**src/rtl/piso_shift_tx.sv**
```systemverilog
// Parallel-in serial-out transmitter, MSB first; first bit one cycle after accept. Optional PISO_PARITY_EN appends an even-parity bit.
// Latency: bit k of an accepted word appears k+1 cycles after the handshake edge.
// Backpressure: load_ready is high in IDLE and in the word's final serial cycle only.
module piso_shift_tx #(
  parameter int WIDTH = 4
) (
  input  logic             clk,
  input  logic             rst,
  input  logic             load_valid,
  input  logic [WIDTH-1:0] din,
  output logic             load_ready,
  output logic             sout,
  output logic             sout_valid,
  output logic             done
);

  localparam int CW = $clog2(WIDTH + 1);
  localparam logic [CW-1:0] LAST = CW'(WIDTH - 1);

`ifdef PISO_PARITY_EN
  typedef enum logic [1:0] {IDLE, SHIFT, PARITY} state_t;
  logic par_q, par_d;
`else
  typedef enum logic {IDLE, SHIFT} state_t;
`endif

  state_t           state_q, state_d;
  logic [WIDTH-1:0] shreg_q, shreg_d;
  logic [CW-1:0]    cnt_q, cnt_d;
  logic             last_bit;
  logic             accept;

  assign last_bit = (state_q == SHIFT) && (cnt_q == LAST);

  always_comb begin
    state_d    = state_q;
    shreg_d    = shreg_q;
    cnt_d      = cnt_q;
`ifdef PISO_PARITY_EN
    par_d      = par_q;
`endif
    load_ready = 1'b0;
    sout       = 1'b0;
    sout_valid = 1'b0;
    done       = 1'b0;

    case (state_q)
      IDLE: load_ready = 1'b1;
      SHIFT: begin
        sout       = shreg_q[WIDTH-1];
        sout_valid = 1'b1;
`ifndef PISO_PARITY_EN
        done       = last_bit;
        load_ready = last_bit;
`endif
      end
`ifdef PISO_PARITY_EN
      PARITY: begin
        sout       = par_q;
        sout_valid = 1'b1;
        done       = 1'b1;
        load_ready = 1'b1;
      end
`endif
      default: ;
    endcase

    accept = load_valid && load_ready;

    if (accept) begin
      state_d = SHIFT;
      shreg_d = din;
      cnt_d   = '0;
`ifdef PISO_PARITY_EN
      par_d   = ^din;
`endif
    end else if (state_q == SHIFT) begin
      shreg_d = shreg_q << 1;
      if (last_bit) begin
`ifdef PISO_PARITY_EN
        state_d = PARITY;
`else
        state_d = IDLE;
`endif
      end else begin
        cnt_d = cnt_q + 1'b1;
      end
    end else begin
      // Parity cycle with no new word waiting.
      state_d = IDLE;
    end
  end

  always_ff @(posedge clk) begin
    if (rst) begin
      state_q <= IDLE;
      shreg_q <= '0;
      cnt_q   <= '0;
`ifdef PISO_PARITY_EN
      par_q   <= 1'b0;
`endif
    end else begin
      state_q <= state_d;
      shreg_q <= shreg_d;
      cnt_q   <= cnt_d;
`ifdef PISO_PARITY_EN
      par_q   <= par_d;
`endif
    end
  end

endmodule

```
**config.mk**
```make
export PLATFORM = asap7
export DESIGN_NAME = piso_shift_tx
export DESIGN_NICKNAME = d
export VERILOG_FILES = /design/src/rtl/piso_shift_tx.sv
export SDC_FILE = /design/constraint.sdc
export NUM_CORES = 1
export LEC_CHECK = 0
export BUFFER_PORTS_ARGS = -buffer_cell BUFx2_ASAP7_75t_R
export CORE_AREA = 1 1 5.1 5.3
export CORNER = BC
export CTS_CLUSTER_DIAMETER = 8
export DETAILED_ROUTE_END_ITERATION = 8
export DIE_AREA = 0 0 6.1 6.3
export HOLD_SLACK_MARGIN = 15.0
export SYNTH_ARGS = -nofsm -noshare
export SYNTH_HDL_FRONTEND = slang
export SYNTH_SLANG_ARGS = --single-unit
```
**constraint.sdc**
```tcl
# times in ps, capacitances in fF
create_clock -name clk -period 255 [get_ports clk]
set_input_delay 25.5 -clock clk [delete_from_list [all_inputs] [get_ports clk]]
set_output_delay 25.5 -clock clk [all_outputs]
set_load 1 [all_outputs]
```
**asap7_excerpts/config.mk**
```make
# From asap7/config.mk (excerpt)
# A value set with ?= is a default, which the design's own settings replace.
export DONT_USE_CELLS          = *x1p*_ASAP7* *xp*_ASAP7*
export DONT_USE_CELLS          += SDF* ICG*
export MIN_ROUTING_LAYER       ?= M2
export MIN_CLK_ROUTING_LAYER   ?= M4
export MAX_ROUTING_LAYER       ?= M7
```
**asap7_excerpts/tech.lef**
```lef
# From asap7/lef/asap7_tech_1x_201209.lef (excerpt)
LAYER M2
  TYPE ROUTING ;
  DIRECTION HORIZONTAL ;
  WIDTH 0.018 ;
  PITCH 0.045 0.036 ;
END M2
LAYER M3
  TYPE ROUTING ;
  DIRECTION VERTICAL ;
  PITCH 0.036 ;
  WIDTH 0.018 ;
END M3
LAYER M4
  TYPE ROUTING ;
  DIRECTION HORIZONTAL ;
  PITCH 0.048 ;
  WIDTH 0.024 ;
END M4
LAYER M5
  TYPE ROUTING ;
  DIRECTION VERTICAL ;
  PITCH 0.048 ;
  WIDTH 0.024 ;
END M5
LAYER M6
  TYPE ROUTING ;
  DIRECTION HORIZONTAL ;
  PITCH 0.064 ;
  WIDTH 0.032 ;
END M6
LAYER M7
  TYPE ROUTING ;
  DIRECTION VERTICAL ;
  PITCH 0.064 ;
  WIDTH 0.032 ;
  TYPE ROUTING ;
  DIRECTION VERTICAL ;
END M7
# From asap7/lef/asap7sc7p5t_28_R_1x_220121a.lef (excerpt)
SITE asap7sc7p5t
  CLASS CORE ;
  SIZE 0.054 BY 0.270 ;
END asap7sc7p5t
```
**asap7_excerpts/setRC.tcl**
```tcl
# From asap7/setRC.tcl (excerpt)
# Resistance in kohm and capacitance in fF, per um of wire. Final timing uses extracted values instead.
set_layer_rc -layer M2 -resistance 4.62311E-02 -capacitance 1.84542E-01
set_layer_rc -layer M3 -resistance 3.63251E-02 -capacitance 1.53955E-01
set_layer_rc -layer M4 -resistance 2.03083E-02 -capacitance 1.89434E-01
set_layer_rc -layer M5 -resistance 1.93005E-02 -capacitance 1.71593E-01
set_layer_rc -layer M6 -resistance 1.18619E-02 -capacitance 1.76146E-01
set_layer_rc -layer M7 -resistance 1.25311E-02 -capacitance 1.47030E-01
set_wire_rc -signal -resistance 3.23151E-02 -capacitance 1.73323E-01
set_wire_rc -clock -resistance 5.13971E-02 -capacitance 1.44549E-01
```
**asap7_excerpts/cells.lib**
```liberty
/* An excerpt, not the whole library; the values are those that the flow read. Cells: for some kinds
   of gate, the type with the most instances after synthesis (run 1). It also covers part of the
   worst setup path after layout (run 1). Delay tables are given for some arcs of that path, cut to
   the rows and columns near its slews and loads. The other tables are samples, cut to their first
   index points. Units and nominal conditions, the same in each file, are given once. Everything
   else is left out. */
/* asap7/lib/NLDM/asap7sc7p5t_INVBUF_RVT_FF_nldm_220122.lib.gz */
library (asap7sc7p5t_INVBUF_RVT_FF_nldm_211120) {
  delay_model : table_lookup;
  capacitive_load_unit (1,ff);
  leakage_power_unit : "1pW";
  time_unit : "1ps";
  voltage_unit : "1V";
  nom_temperature : 0;
  nom_voltage : 0.77;
  operating_conditions (PVT_0P77V_0C) {
    process : 1;
    temperature : 0;
    voltage : 0.77;
  }
  lu_table_template (delay_template_7x7_x1) {
    variable_1 : input_net_transition;
    variable_2 : total_output_net_capacitance;
  }
  cell (BUFx2_ASAP7_75t_R) {
    area : 0.0729;
    pin (Y) {
      direction : output;
      function : "A";
      timing () {
        related_pin : "A";
        timing_sense : positive_unate;
        timing_type : combinational;
        cell_rise (delay_template_7x7_x1) {
          index_1 ("5, 10, 20");
          index_2 ("1.44, 2.88, 5.76");
          values ( \
            "12.833, 15.1458, 19.2469", \
            "14.375, 16.6819, 20.7855", \
            "17.1077, 19.4002, 23.4934" \
          );
        }
      }
    }
    pin (A) {
      direction : input;
      capacitance : 0.577042;
    }
  }
  cell (INVx1_ASAP7_75t_R) {
    area : 0.04374;
    leakage_power () {
      value : 32.6162;
    }
    pin (Y) {
      direction : output;
      function : "!A";
    }
    pin (A) {
      direction : input;
      capacitance : 0.683716;
    }
  }
  cell (INVx2_ASAP7_75t_R) {
    area : 0.05832;
    pin (Y) {
      direction : output;
      function : "!A";
      timing () {
        related_pin : "A";
        timing_sense : negative_unate;
        timing_type : combinational;
        cell_rise (delay_template_7x7_x1) {
          index_1 ("40, 80");
          index_2 ("2.88, 5.76, 11.52");
          values ( \
            "14.9511, 21.1601, 30.3434", \
            "20.1642, 28.4331, 40.8575" \
          );
        }
      }
    }
    pin (A) {
      direction : input;
      capacitance : 1.32045;
    }
  }
}
/* asap7/lib/NLDM/asap7sc7p5t_OA_RVT_FF_nldm_211120.lib.gz */
library (asap7sc7p5t_OA_RVT_FF_nldm_211120) {
  cell (OA21x2_ASAP7_75t_R) {
    area : 0.10206;
    leakage_power () {
      value : 118.393;
    }
    pin (Y) {
      direction : output;
      function : "(A1 * B) + (A2 * B)";
    }
    pin (A1) {
      direction : input;
      capacitance : 0.618357;
    }
    pin (A2) {
      direction : input;
      capacitance : 0.64849;
    }
    pin (B) {
      direction : input;
      capacitance : 0.636321;
    }
  }
}
/* asap7/lib/NLDM/asap7sc7p5t_SIMPLE_RVT_FF_nldm_211120.lib.gz */
library (asap7sc7p5t_SIMPLE_RVT_FF_nldm_250407) {
  lu_table_template (delay_template_7x7) {
    variable_1 : input_net_transition;
    variable_2 : total_output_net_capacitance;
  }
  cell (AND2x2_ASAP7_75t_R) {
    area : 0.08748;
    cell_leakage_power : 91.3895;
    leakage_power () {
      value : 91.3895;
    }
    pin (Y) {
      direction : output;
      function : "(A * B)";
    }
    pin (A) {
      direction : input;
      capacitance : 0.565527;
    }
    pin (B) {
      direction : input;
      capacitance : 0.577011;
    }
  }
  cell (AND3x1_ASAP7_75t_R) {
    area : 0.08748;
    pin (Y) {
      direction : output;
      function : "(A * B * C)";
      timing () {
        related_pin : "A";
        timing_sense : positive_unate;
        timing_type : combinational;
        cell_rise (delay_template_7x7) {
          index_1 ("20, 40");
          index_2 ("0.72, 1.44");
          values ( \
            "19.8466, 22.4517", \
            "23.2598, 25.891" \
          );
        }
      }
    }
    pin (A) {
      direction : input;
      capacitance : 0.653322;
    }
    pin (B) {
      direction : input;
      capacitance : 0.612447;
    }
    pin (C) {
      direction : input;
      capacitance : 0.645417;
    }
  }
}
/* asap7/lib/NLDM/asap7sc7p5t_SEQ_RVT_FF_nldm_220123.lib */
library (asap7sc7p5t_SEQ_RVT_FF_nldm_220123) {
  lu_table_template (delay_template_7x7) {
    variable_1 : input_net_transition;
    variable_2 : total_output_net_capacitance;
  }
  power_lut_template (passive_power_template_7x1) {
    variable_1 : input_transition_time;
  }
  cell (DFFHQNx1_ASAP7_75t_R) {
    area : 0.2916;
    leakage_power () {
      value : 150.698;
    }
    pin (QN) {
      direction : output;
      function : "IQN";
      timing () {
        related_pin : "CLK";
        timing_sense : non_unate;
        timing_type : rising_edge;
        cell_fall (delay_template_7x7) {
          index_1 ("5, 10, 20");
          index_2 ("2.88, 5.76, 11.52");
          values ( \
            "41.5655, 50.4255, 65.2031", \
            "43.095, 51.954, 66.7169", \
            "45.8049, 54.6668, 69.46" \
          );
        }
      }
    }
    pin (CLK) {
      direction : input;
      capacitance : 0.52201;
      internal_power () {
        when : "(!D * !QN)";
        fall_power (passive_power_template_7x1) {
          index_1 ("5, 10");
          values ( \
            "0.729938, 0.724046" \
          );
        }
      }
    }
    pin (D) {
      direction : input;
      capacitance : 0.62135;
    }
    ff (IQN,IQNN) {
      clocked_on : "CLK";
      next_state : "!D";
    }
  }
}
```
-- Word-level counts from Yosys, hierarchy flattened
Cells that the tools add are included.
- flip-flop bits (word level): 8
- input bits: 7
- word-level logic and storage cells: 21
- output and inout bits: 4
- reduce and logical (&&, ||, !) cells: 5
- equality and inequality tests: 1
- bitwise gates (word level): 2
- multiplexer cells: 9
- add/subtract/negate cells: 1
- operator list (operator ; number):
    $mux W4 ; 2
    $mux W1 ; 6
    $add A3 B1 Y3 const B ; 1
    $eq A3 B2 Y1 const B ; 1
    $logic_and A1 B1 Y1 ; 2
    $not A1 Y1 ; 2
    $pmux W1 S2 ; 1
    $reduce_and A2 Y1 ; 1
    $reduce_bool A2 Y1 ; 1
    $reduce_or A2 Y1 ; 1

-- Depth between registers and ports, before layout
Gate-level depths: netlist (run 1).
- word-level depth: 5
- depth in mapped cells: 5
- depth with buffers taken out: 4

-- Least setup slack after synthesis (run 1)
Ideal clock, no wire load.
- kind: reg2reg
- start: register cnt_q[0]
- end: register shreg_q[3]
- data required time: 248.1 ps
- path buffers: 0
- setup time: 6.9 ps
- setup slack: 121.4 ps
- clock period less this slack: 133.6 ps
- cell stages (with the launch flop): 5
- arrival: 126.7 ps
- cell sequence: DFFHQNx1 -> NOR2x1 -> AO21x2 -> AO32x1 -> OA21x2
- longest elaborated chain between the ends: 5
- elaborated cells on any way between the ends: 6
- those cells by class: 1 x eq/ne; 2 x mux; 3 x reduce/logical
- ends and longest elaborated chain (element ; RTL line ; text):
    from (decl) ; 29 ; logic [CW-1:0] cnt_q, cnt_d;
    from (signal assigned) ; 105 ; cnt_q <= cnt_d;
    $eq A3 B2 Y1 * ; 33 ; assign last_bit = (state_q == SHIFT) && (cnt_q == LAST);
    $logic_and A1 B1 Y1 * ; 33 ;
    $pmux W1 S2 * ; 47 ; case (state_q)
    $logic_and A1 B1 Y1 * ; 68 ; accept = load_valid && load_ready;
    $mux W4 or $reduce_bool A2 Y1 (tied branches) ; - ;
    to (signal assigned) ; 104 ; shreg_q <= shreg_d;
    to (decl) ; 28 ; logic [WIDTH-1:0] shreg_q, shreg_d;
Every way passes the cells marked *; elsewhere a longest branch is shown, timed or not.
A chain may end at the register's enable or synchronous reset.

-- Final worst setup path (run 1)
- start: register state_q
- end: output done
- longest elaborated chain between the ends: 2
- ends and longest elaborated chain (element ; RTL line ; text):
    from (decl) ; 27 ; state_t state_q, state_d;
    from (signal assigned) ; 103 ; state_q <= state_d;
    $logic_and A1 B1 Y1 ; 33 ;
    $mux W1 * ; 47 ;
    to (decl) ; 14 ; output logic done
Marks and branches as above.

-- Cells and area after synthesis (run 1), for the excerpt's cell types
- cells by type (library cell ; number ; area of all instances (µm²)):
    DFFHQNx1 ; 8 ; 2.333
    INVx1 ; 6 ; 0.262
    OA21x2 ; 5 ; 0.510
    AND2x2 ; 4 ; 0.350
    AND3x1 ; 1 ; 0.087
    BUFx2 ; 1 ; 0.073
    INVx2 ; 1 ; 0.058
    types not in the excerpt (11) ; 23 ; 2.420
    all cells ; 49 ; 6.094

-- Worst setup path after layout (run 1), arc by arc
Loads are pin plus wire capacitance. Wire resistance can move a delay away from a plain table lookup.
- kind: reg2out
- launch clock arrival: 27.9 ps
- arc by arc (library cell ; timing arc ; edges ; wire delay to the input (ps) ; slew at the input (ps) ; load (fF) ; arc delay (ps) ; output arrival (ps)):
    DFFHQNx1 ; CLK to QN ; rise to fall ; 0.0 ; 12.1 ; 7.95 ; 57.8 ; 85.8
    INVx2 ; A to Y ; fall to rise ; 0.3 ; 50.6 ; 5.70 ; 22.6 ; 108.6
    AND3x1 ; A to Y ; rise to rise ; 0.4 ; 29.0 ; 0.71 ; 21.3 ; 130.4
    BUFx2 ; A to Y ; rise to rise ; 0.1 ; 9.4 ; 1.12 ; 13.7 ; 144.1
- arrival: 144.2 ps
- data required time: 229.5 ps
- setup slack: 85.3 ps

==> results_dict.tcl, run 1 <==
set metrics [dict create \
    nNetsFinal 70 \
    ir_drop_mv 2.08 \
    drt_iter0_markers 9 \
    grt.m3_usage 0.0561 \
    via_per_inst 4.85 \
    synth_cells 49 \
    relSlewSlack 0.825 \
    wl_per_cell_um 1.11 \
    clk_path_buf_depth 2 \
    cts_tree "built" \
    fin_crit_sh 0.665 \
    rows 15 \
    fin_ws_ps 85.3 \
    cpPeakStageDelay_ps 58 \
    clock_skew_ps 1.66 \
    netlist_area_um2 6.09 \
    cp.arrival_ps 144 \
    rr_endpoint "shreg_q[2]" \
    die_area_um2 38.4 \
    grt_pass1_wl_um 181 \
    n_antenna_cell 0 \
    start_util 0.372 \
    p_per_area_mw_per_mm2 13400 \
    drv_cap 0 \
    worst_pin_slew_ps 56.0 \
    hold_start "rst" \
    die_w_um 6.10 \
    first_pass_iters 2 \
    cts.sinks 8 \
    cts_setup_buffers 0 \
    fill_cells 97 \
    routed_wl_um 101 \
    r2r_slack_ps 107 \
    min_path_cells 3 \
    clkTransAtPathRegs_ps 12 \
    ctsResizeCount 0 \
    grt_max_degree 10 \
    clock.fmax_mhz 5890 \
    ys_ff_latch 8 \
    grt_setup_unrepaired "no" \
    period_minus_slack_ps 170 \
    hold_path_class "primary input to flop" \
    hold_end "cnt_q[0]" \
    ant_nets 0 \
    preCtsSetupSlack_ps 107 \
    crit_path_start_kind "flop" \
    dr_total_vias 441 \
    synth_cell_types 18 \
    core_area_um2 16.4 \
    end_kind "output pin" \
    die_h_um 6.30 \
    holdBufCountCts 1 \
    timing.final.hold_violations 0 \
    htree_levels 1 \
    setup_violations 0 \
    yosys_warnings 1 \
    fin_setup_tns_ps 0 \
    clk_latency_ps 28 \
    slew_viol_final 0 \
    finalWeightedCongestion 0.472 \
    overflow 0 \
    cts_buffers 3 \
    synth-seq-area-share 0.383 \
    power.total_w 0.000104 \
    p_leak_nw 4.19 \
    r2r_cells 4 \
    r2r-start "state_q" \
    status "completed" \
    critPathMaxFanout 9 \
    synth_nets 56 \
    use_m2 0.0799 \
    syn_avg_cell_area_um2 0.124 \
    grt_busiest_layer "M2" \
    portBuffers 10 \
    cts-root-buf "BUFx2" \
    m4_usage 0.0229 \
    track_usage 0.0385 \
    drc 0 \
    cp_slowest_cell "DFFHQNx1" \
    crit_path_cell_trace "INVx2 -> AND3x1 -> BUFx2" \
    hpwl_um 79.4 \
    crit_type "flop to output pin" \
    grt_pass1_vias 490 \
    ios 11 \
    drive_gt1_frac 0.426 \
    area_growth_syn_to_layout_pct 27.5 \
    cp.required_ps 230 \
]
[cells in the final DEF (no fill, tap or decap)]
cell type  count
AOI21x1        3
AO32x1         3
OA21x2         5
AO21x1         3
INVx1          6
INVx2          1
OAI21x1        1
AND2x2         4
OR3x1          4
AND3x1         1
AO21x2         1
NOR2x1         4
BUFx2         14
AND2x4         1
NOR3x1         1
DFFHQNx1       8
NAND2x1        1
[where the power goes]
part	switching [W]	internal (W)	total [W]
clock	0.0000166	0.0000158	0.0000324
combinational	0.00000822	0.0000100	0.0000182
sequential	0.00000300	0.0000504	0.0000534
[area by class of cell]
| class | instances | area [um2] | share of cell area |
|---|---|---|---|
| Inverter | 7 | 0.321 | 0.0413 |
| Timing Repair Buffer | 11 | 0.802 | 0.103 |
| Sequential cell | 8 | 2.33 | 0.300 |
| Tap cell | 30 | 0.875 | 0.113 |
| Multi-Input combinational cell | 32 | 3.22 | 0.415 |
| Clock buffer | 3 | 0.219 | 0.0281 |
[cell usage after synthesis]
master / number / area [um2]
AO21x2: 1 / 0.102
BUFx6f: 1 / 0.146
AO21x1: 3 / 0.262
DFFHQNx1: 8 / 2.33
AO32x1: 3 / 0.350
NOR2x1: 4 / 0.350
NOR3x1: 1 / 0.160
AND2x2: 4 / 0.350
BUFx2: 1 / 0.0729
OAI21x1: 1 / 0.117
INVx2: 1 / 0.0583
AOI21x1: 3 / 0.350
INVx1: 6 / 0.262
OA21x2: 5 / 0.510
AND2x4: 1 / 0.146
OR3x1: 4 / 0.350
NAND2x1: 1 / 0.0875
AND3x1: 1 / 0.0875
[how the worst max path moves through the flow]
stage | slack (ps) | depth (start not counted) | from | endpoint
global placement | 109 | 4 | state_q | shreg_q[2]
floorplan | 121 | 4 | cnt_q[0] | shreg_q[3]
finish | 85 | 3 | state_q | done
CTS | 85 | 3 | state_q | done
global route | 80 | 3 | state_q | done
detailed placement | 107 | 4 | state_q | shreg_q[2]
[sequential cells by signal (all words and copies together) (netlist names)]
signal / cells
cnt_q: 3
shreg_q: 4
state_q: 1
[routing by layer]
layer  wire length [um]  part of all wire
M2                   43              0.43
M3                   40              0.40
M7                    0                 0
M4                    7             0.069
M5                    9             0.089
M6                    0                 0
[per-stage QoR]
step                      utilization  instances  hold WS, ps  instance area, um2
after floorplan                     -         49         32.5                6.09
after global placement          0.456         87         40.2                7.48
after detailed placement        0.456         87         40.1                7.48
after CTS                       0.474         91         20.5                7.77
after global routing            0.474         91         20.4                7.77
final                           0.474         91         20.4                7.77
[logic make-up after synthesis]
family                 share of synthesized area
AND/OR/NAND/NOR                            0.251
AO/OA/AOI/OAI                              0.278
buffers and inverters                     0.0885
flip-flops                                 0.383
[worst max-delay path: cells and delay by family, from the launching register on]
| family | cells | cell delay, ps |
|---|---|---|
| and+or+nand+nor | 1 | 21 |
| buffers and inverters | 2 | 36 |
| DFF | 1 | 58 |
Note: power is estimated with default switching activity, not from simulation.
==> run 2, diff against run 1 <==
--- a/config.mk
+++ b/config.mk
@@ -5,6 +5,7 @@
 export SDC_FILE = /design/constraint.sdc
 export NUM_CORES = 1
 export LEC_CHECK = 0
+export ABC_AREA = 1
 export BUFFER_PORTS_ARGS = -buffer_cell BUFx2_ASAP7_75t_R
 export CORE_AREA = 1 1 5.1 5.3
 export CORNER = BC
@@ -12,6 +13,7 @@
 export DETAILED_ROUTE_END_ITERATION = 8
 export DIE_AREA = 0 0 6.1 6.3
 export HOLD_SLACK_MARGIN = 15.0
+export PLACE_DENSITY = 0.7
 export SYNTH_ARGS = -nofsm -noshare
 export SYNTH_HDL_FRONTEND = slang
 export SYNTH_SLANG_ARGS = --single-unit
==> constraint.sdc (replaced) <==
# times in ps, capacitances in fF
create_clock -name clk -period 155 [get_ports clk]
set_input_delay 15.5 -clock clk [delete_from_list [all_inputs] [get_ports clk]]
set_output_delay 15.5 -clock clk [all_outputs]
set_load 1 [all_outputs]
==> results_dict.tcl, run 2 <==
set metrics [dict create \
    status "completed" \
    p_per_area_mw_per_mm2 19400 \
    finalWeightedCongestion 0.460 \
    ant_nets 0 \
    crit_path_start_kind "flop" \
    synth_nets 63 \
    clock_skew_ps 0.828 \
    die_h_um 6.30 \
    layout_common_cells "24 x BUFx2, 8 x NOR2x1, 8 x AOI21x1" \
    yosys.area.top_type "DFFHQNx1" \
    synthArstFlopShare 0 \
    critPathMaxFanout 7 \
    dr_total_vias 525 \
    p_leak_nw 5.62 \
    period_minus_slack_ps 149 \
    crit_type "flop to output pin" \
    n_antenna_cell 0 \
    hold_path_class "primary input to flop" \
    regArea_um2 2.38 \
    portBuffers 10 \
    cp.required_ps 140 \
    fill_cells 99 \
    fin_setup_tns_ps 0 \
    setup_violations 0 \
    final_cells 110 \
    clock.fmax_mhz 6730 \
    end_kind "output pin" \
    yosysTopAreaCellShare 0.321 \
    start_util 0.443 \
    drive_gt1_frac 0.488 \
    ir_drop_mv 3.11 \
    dp.cells 96 \
    final_common_cell "BUFx2" \
    syn_avg_cell_area_um2 0.130 \
    clk_path_buf_depth 2 \
    reg.largest.list "shreg_q (4), cnt_q (3), state_q (1)" \
    cts.sinks 8 \
    dr_wl_m3_um 57 \
    synth-seq-area-share 0.321 \
    cts_tree "built" \
    cts-root-buf "BUFx2" \
    slew_viol_final 0 \
    grt_pass1_wl_um 198 \
    grt_max_degree 8 \
    routed_wl_um 118 \
    ys_ff_latch 8 \
    multiInputGateArea_um2 4.04 \
    die_area_um2 38.4 \
    timing.final.hold_violations 0 \
    netlist_top_cells_count "8 x AOI21x1, 8 x DFFHQNx1, 8 x NOR2x1" \
    core_area_um2 16.4 \
    htree_levels 1 \
    clkTransAtPathRegs_ps 11 \
    via_per_inst 4.77 \
    drt_iter0_markers 0 \
    netlist_area_um2 7.26 \
    cts_buffers 3 \
    synth_flop_cell "DFFHQNx1" \
    grt_pass1_vias 495 \
    synth_cell_types 18 \
    clk_latency_ps 27 \
    wl_m4_um 10 \
    track_usage 0.0431 \
    fin_crit_sh 0.959 \
    relSlewSlack 0.885 \
    first_pass_iters 1 \
    synth_area_leaders "DFFHQNx1 32%, AOI21x1 13%, NOR2x1 9.6%" \
    rows 15 \
    largest_register_ffs 4 \
    yosys_warnings 1 \
    hpwl_um 86.5 \
    overflow 0 \
    cp.arrival_ps 133 \
    grt_setup_unrepaired "no" \
    drv_cap 0 \
    worst_pin_slew_ps 36.9 \
    drc 0 \
    drt-m2-wl_um 43 \
    synth_cells 56 \
    largest_register "shreg_q" \
    wl_per_cell_um 1.07 \
    ios 11 \
    die_w_um 6.10 \
    area_growth_syn_to_layout_pct 34.5 \
    cts_setup_buffers 0 \
    nNetsFinal 89 \
]
-- run 2: changes by cell type in the layout (fill, tap and decap cells not counted), sizes merged, moves of 4 or more --
cell	previous run	this run
BUF	14	26
NAND2	1	9
AND2	5	0
NOR2	4	9
OR3	4	0
AOI21	3	8
-- run 2: cell families after synthesis --
logic type             synth area share
DFF                               0.321
buffers and inverters             0.122
AOI/OAI and AO/OA                 0.201
and+or+nand+nor                   0.355
-- run 2: metrics by stage --
stage	setup slack [ps]	power, W	util	hold slack, ps	instance area (um2)
floorplan	16.2	0.000125	-	19.6	7.26
global placement	10.5	0.000132	0.531	29.3	8.70
detailed placement	9.80	0.000132	0.531	29.4	8.70
CTS	2.48	0.000190	0.594	21.2	9.74
global route	2.67	0.000194	0.596	22.2	9.77
finish	6.41	0.000189	0.596	22.1	9.77
-- run 2: what timing repair did --
item,4_1_cts,5_1_grt
setup endpoints to repair,1,2
endpoints found under the hold margin,5,0
hold buffers,11,0
resized for setup,1,2
-- run 2: area by class of cell --
class                           instances  share of cell area
Clock buffer                            3              0.0224
Inverter                                9              0.0567
Multi-Input combinational cell         37               0.413
Sequential cell                         8               0.243
Tap cell                               30              0.0896
Timing Repair Buffer                   23               0.175
-- run 2: final timing paths --
| path | start | slack, ps | to | cells past startpoint |
|---|---|---|---|---|
| setup / recovery | state_q | 6 | sout | 3 |
| hold / removal | rst | 22 | shreg_q[3] | 4 |
| setup reg to reg | cnt_q[1] | 13 | shreg_q[1] | 6 |
| hold reg to reg | shreg_q[0] | 53 | shreg_q[0] | 3 |
-- run 2: power breakdown --
group	total [W]	switching, W	internal, W
clock	0.0000525	0.0000266	0.0000259
combinational	0.0000469	0.0000253	0.0000216
sequential	0.0000896	0.00000572	0.0000839
total	0.000189	0.0000577	0.000131
-- run 2: critical path: stages, from the launching register on --
cell and delay [ps]:
DFFHQNx2 56, BUFx3 26, NOR2x1 9, BUFx2 14
-- run 2: routing by layer --
layer | GRT usage | part of all wire | vias up
M5 | 0.0359 | 0.059 | 0
M3 | 0.0789 | 0.48 | 27
M4 | 0.0206 | 0.085 | 11
M7 | 0 | 0 | -
M6 | 0 | 0 | 0
M1 | - | - | 225
M2 | 0.0779 | 0.36 | 262
==> run 3, diff against run 2 <==
--- a/config.mk
+++ b/config.mk
@@ -13,7 +13,7 @@
 export DETAILED_ROUTE_END_ITERATION = 8
 export DIE_AREA = 0 0 6.1 6.3
 export HOLD_SLACK_MARGIN = 15.0
-export PLACE_DENSITY = 0.7
+export PLACE_DENSITY = 0.67
 export SYNTH_ARGS = -nofsm -noshare
 export SYNTH_HDL_FRONTEND = slang
 export SYNTH_SLANG_ARGS = --single-unit
==> constraint.sdc (replaced) <==
# times in ps, capacitances in fF
create_clock -name clk -period 170 [get_ports clk]
set_input_delay 17 -clock clk [delete_from_list [all_inputs] [get_ports clk]]
set_output_delay 17 -clock clk [all_outputs]
set_load 1 [all_outputs]
==> results_dict.tcl, run 3 (synthesized netlist as in run 2, its figures left out) <==
set metrics [dict create \
    fin_util 0.570 \
    dpl_cell_area_um2 8.62 \
    nNetsFinal 84 \
    r2r-start "cnt_q[0]" \
    relSlewSlack 0.828 \
    p_int_w 0.000117 \
    final_common_cell "BUFx2" \
    n_antenna_cell 0 \
    rr_endpoint "shreg_q[1]" \
    cts_setup_buffers 0 \
    ir_drop_mv 4.40 \
    clkPwrFrac 0.282 \
    die_w_um 6.10 \
    worst_pin_slew_ps 54.9 \
    clkTransAtPathRegs_ps 11 \
    min_path_cells 4 \
    holdBufCountCts 7 \
    drv_cap 0 \
    timing.final.hold_violations 0 \
    cts_tree "built" \
    multiInputGateArea_um2 4.04 \
    ctsResizeCount 0 \
    clock.fmax_mhz 6240 \
    m4_usage 0.0264 \
    p_per_area_mw_per_mm2 18000 \
    clk_path_buf_depth 2 \
    cts-root-buf "BUFx2" \
    hold_path_class "primary input to flop" \
    fin_setup_tns_ps 0 \
    grt.m3_usage 0.0749 \
    hpwl_um 88 \
    ios 11 \
    clk_latency_ps 27 \
    combPwrFrac 0.234 \
    rows 15 \
    p_seq_frac 0.485 \
    whs_ps 16.4 \
    drc 0 \
    largest_register "shreg_q" \
    period_minus_slack_ps 160 \
    end_kind "output pin" \
    die_area_um2 38.4 \
    dr_total_vias 478 \
    track_usage 0.0433 \
    portBuffers 10 \
    cts.sinks 8 \
    r2r_cells 6 \
    fin_crit_sh 0.943 \
    largest_register_ffs 4 \
    cts_buffers 3 \
    setup_violations 0 \
    first_pass_iters 2 \
    drive_gt1_frac 0.413 \
    crit_type "flop to output pin" \
    core_area_um2 16.4 \
    drt_iter0_markers 9 \
    htree_levels 1 \
    start_util 0.443 \
    cp.arrival_ps 143 \
    via_per_inst 4.55 \
    r2r_slack_ps 20 \
    cp.required_ps 153 \
    clock_skew_ps 1.08 \
    p_leak_nw 5.20 \
    hold_start "din[2]" \
    layout_common_cells "20 x BUFx2, 8 x NOR2x1, 8 x AOI21x1, 8 x DFFHQNx1, 7 x INVx1" \
    critPathMaxFanout 5 \
    fill_cells 108 \
    slew_viol_final 0 \
    overflow 0 \
    grt_pass1_vias 515 \
    stdcell_area_um2 9.35 \
    die_h_um 6.30 \
    use_m2 0.0860 \
    hold_end "shreg_q[2]" \
    grt_pass1_wl_um 198 \
    finalWeightedCongestion 0.460 \
    grt_busiest_layer "M2" \
    power.total_w 0.000168 \
    status "completed" \
    grt_setup_unrepaired "no" \
    regArea_um2 2.33 \
    area_growth_syn_to_layout_pct 28.7 \
    reg.largest.list "shreg_q (4), cnt_q (3), state_q (1)" \
    ant_nets 0 \
    switching_power_w 0.0000511 \
    routed_wl_um 110 \
    switching_share 0.304 \
    grt_max_degree 8 \
    crit_path_start_kind "flop" \
    wl_per_cell_um 1.05 \
]
run 3: worst max-delay path, stage by stage, from the launching register on:
cell and delay [ps]:
DFFHQNx1 57, NOR2x2 18, NAND2x2 16, NAND2x2 9, BUFx2 15
run 3: worst max-delay path by stage:
| stage | startpoint | end | slack, ps | depth (start not counted) |
|---|---|---|---|---|
| 2_1_floorplan | state_q | cnt_q[1] | 31 | 5 |
| 3_3_place_gp | state_q | cnt_q[1] | 25 | 4 |
| 3_5_place_dp | state_q | cnt_q[1] | 24 | 4 |
| 4_1_cts | cnt_q[0] | load_ready | 9 | 4 |
| 5_1_grt | cnt_q[0] | load_ready | 3 | 4 |
| 6_report | cnt_q[0] | load_ready | 10 | 4 |
run 3: final cells by class:
class                           count  share of cell area
Tap cell                           30              0.0936
Multi-Input combinational cell     37               0.432
Timing Repair Buffer               18               0.142
Sequential cell                     8               0.250
Inverter                            9              0.0593
Clock buffer                        3              0.0234
run 3: per-stage QoR:
stage                     setup WS [ps]  cells
after floorplan                    31.2     56
after global placement             25.5     95
after detailed placement           24.2     95
after CTS                          9.34    105
after global routing               3.00    105
final                              9.62    105
run 3: power by group through the flow:
stage	clock network [W]	registers (W)	logic (W)
2_1_floorplan	0	0.0000821	0.0000319
3_3_place_gp	0	0.0000836	0.0000358
3_5_place_dp	0	0.0000836	0.0000361
4_1_cts	0.0000484	0.0000816	0.0000397
5_1_grt	0.0000509	0.0000818	0.0000415
6_report	0.0000474	0.0000815	0.0000393
run 3: layer usage:
layer / part of all wire / vias to the layer above / routed length, um
M1: - / 215 / -
M2: 0.40 / 232 / 44
M3: 0.44 / 24 / 48
M4: 0.12 / 7 / 13
M5: 0.036 / 0 / 4
M6: 0 / 0 / 0
M7: 0 / - / 0
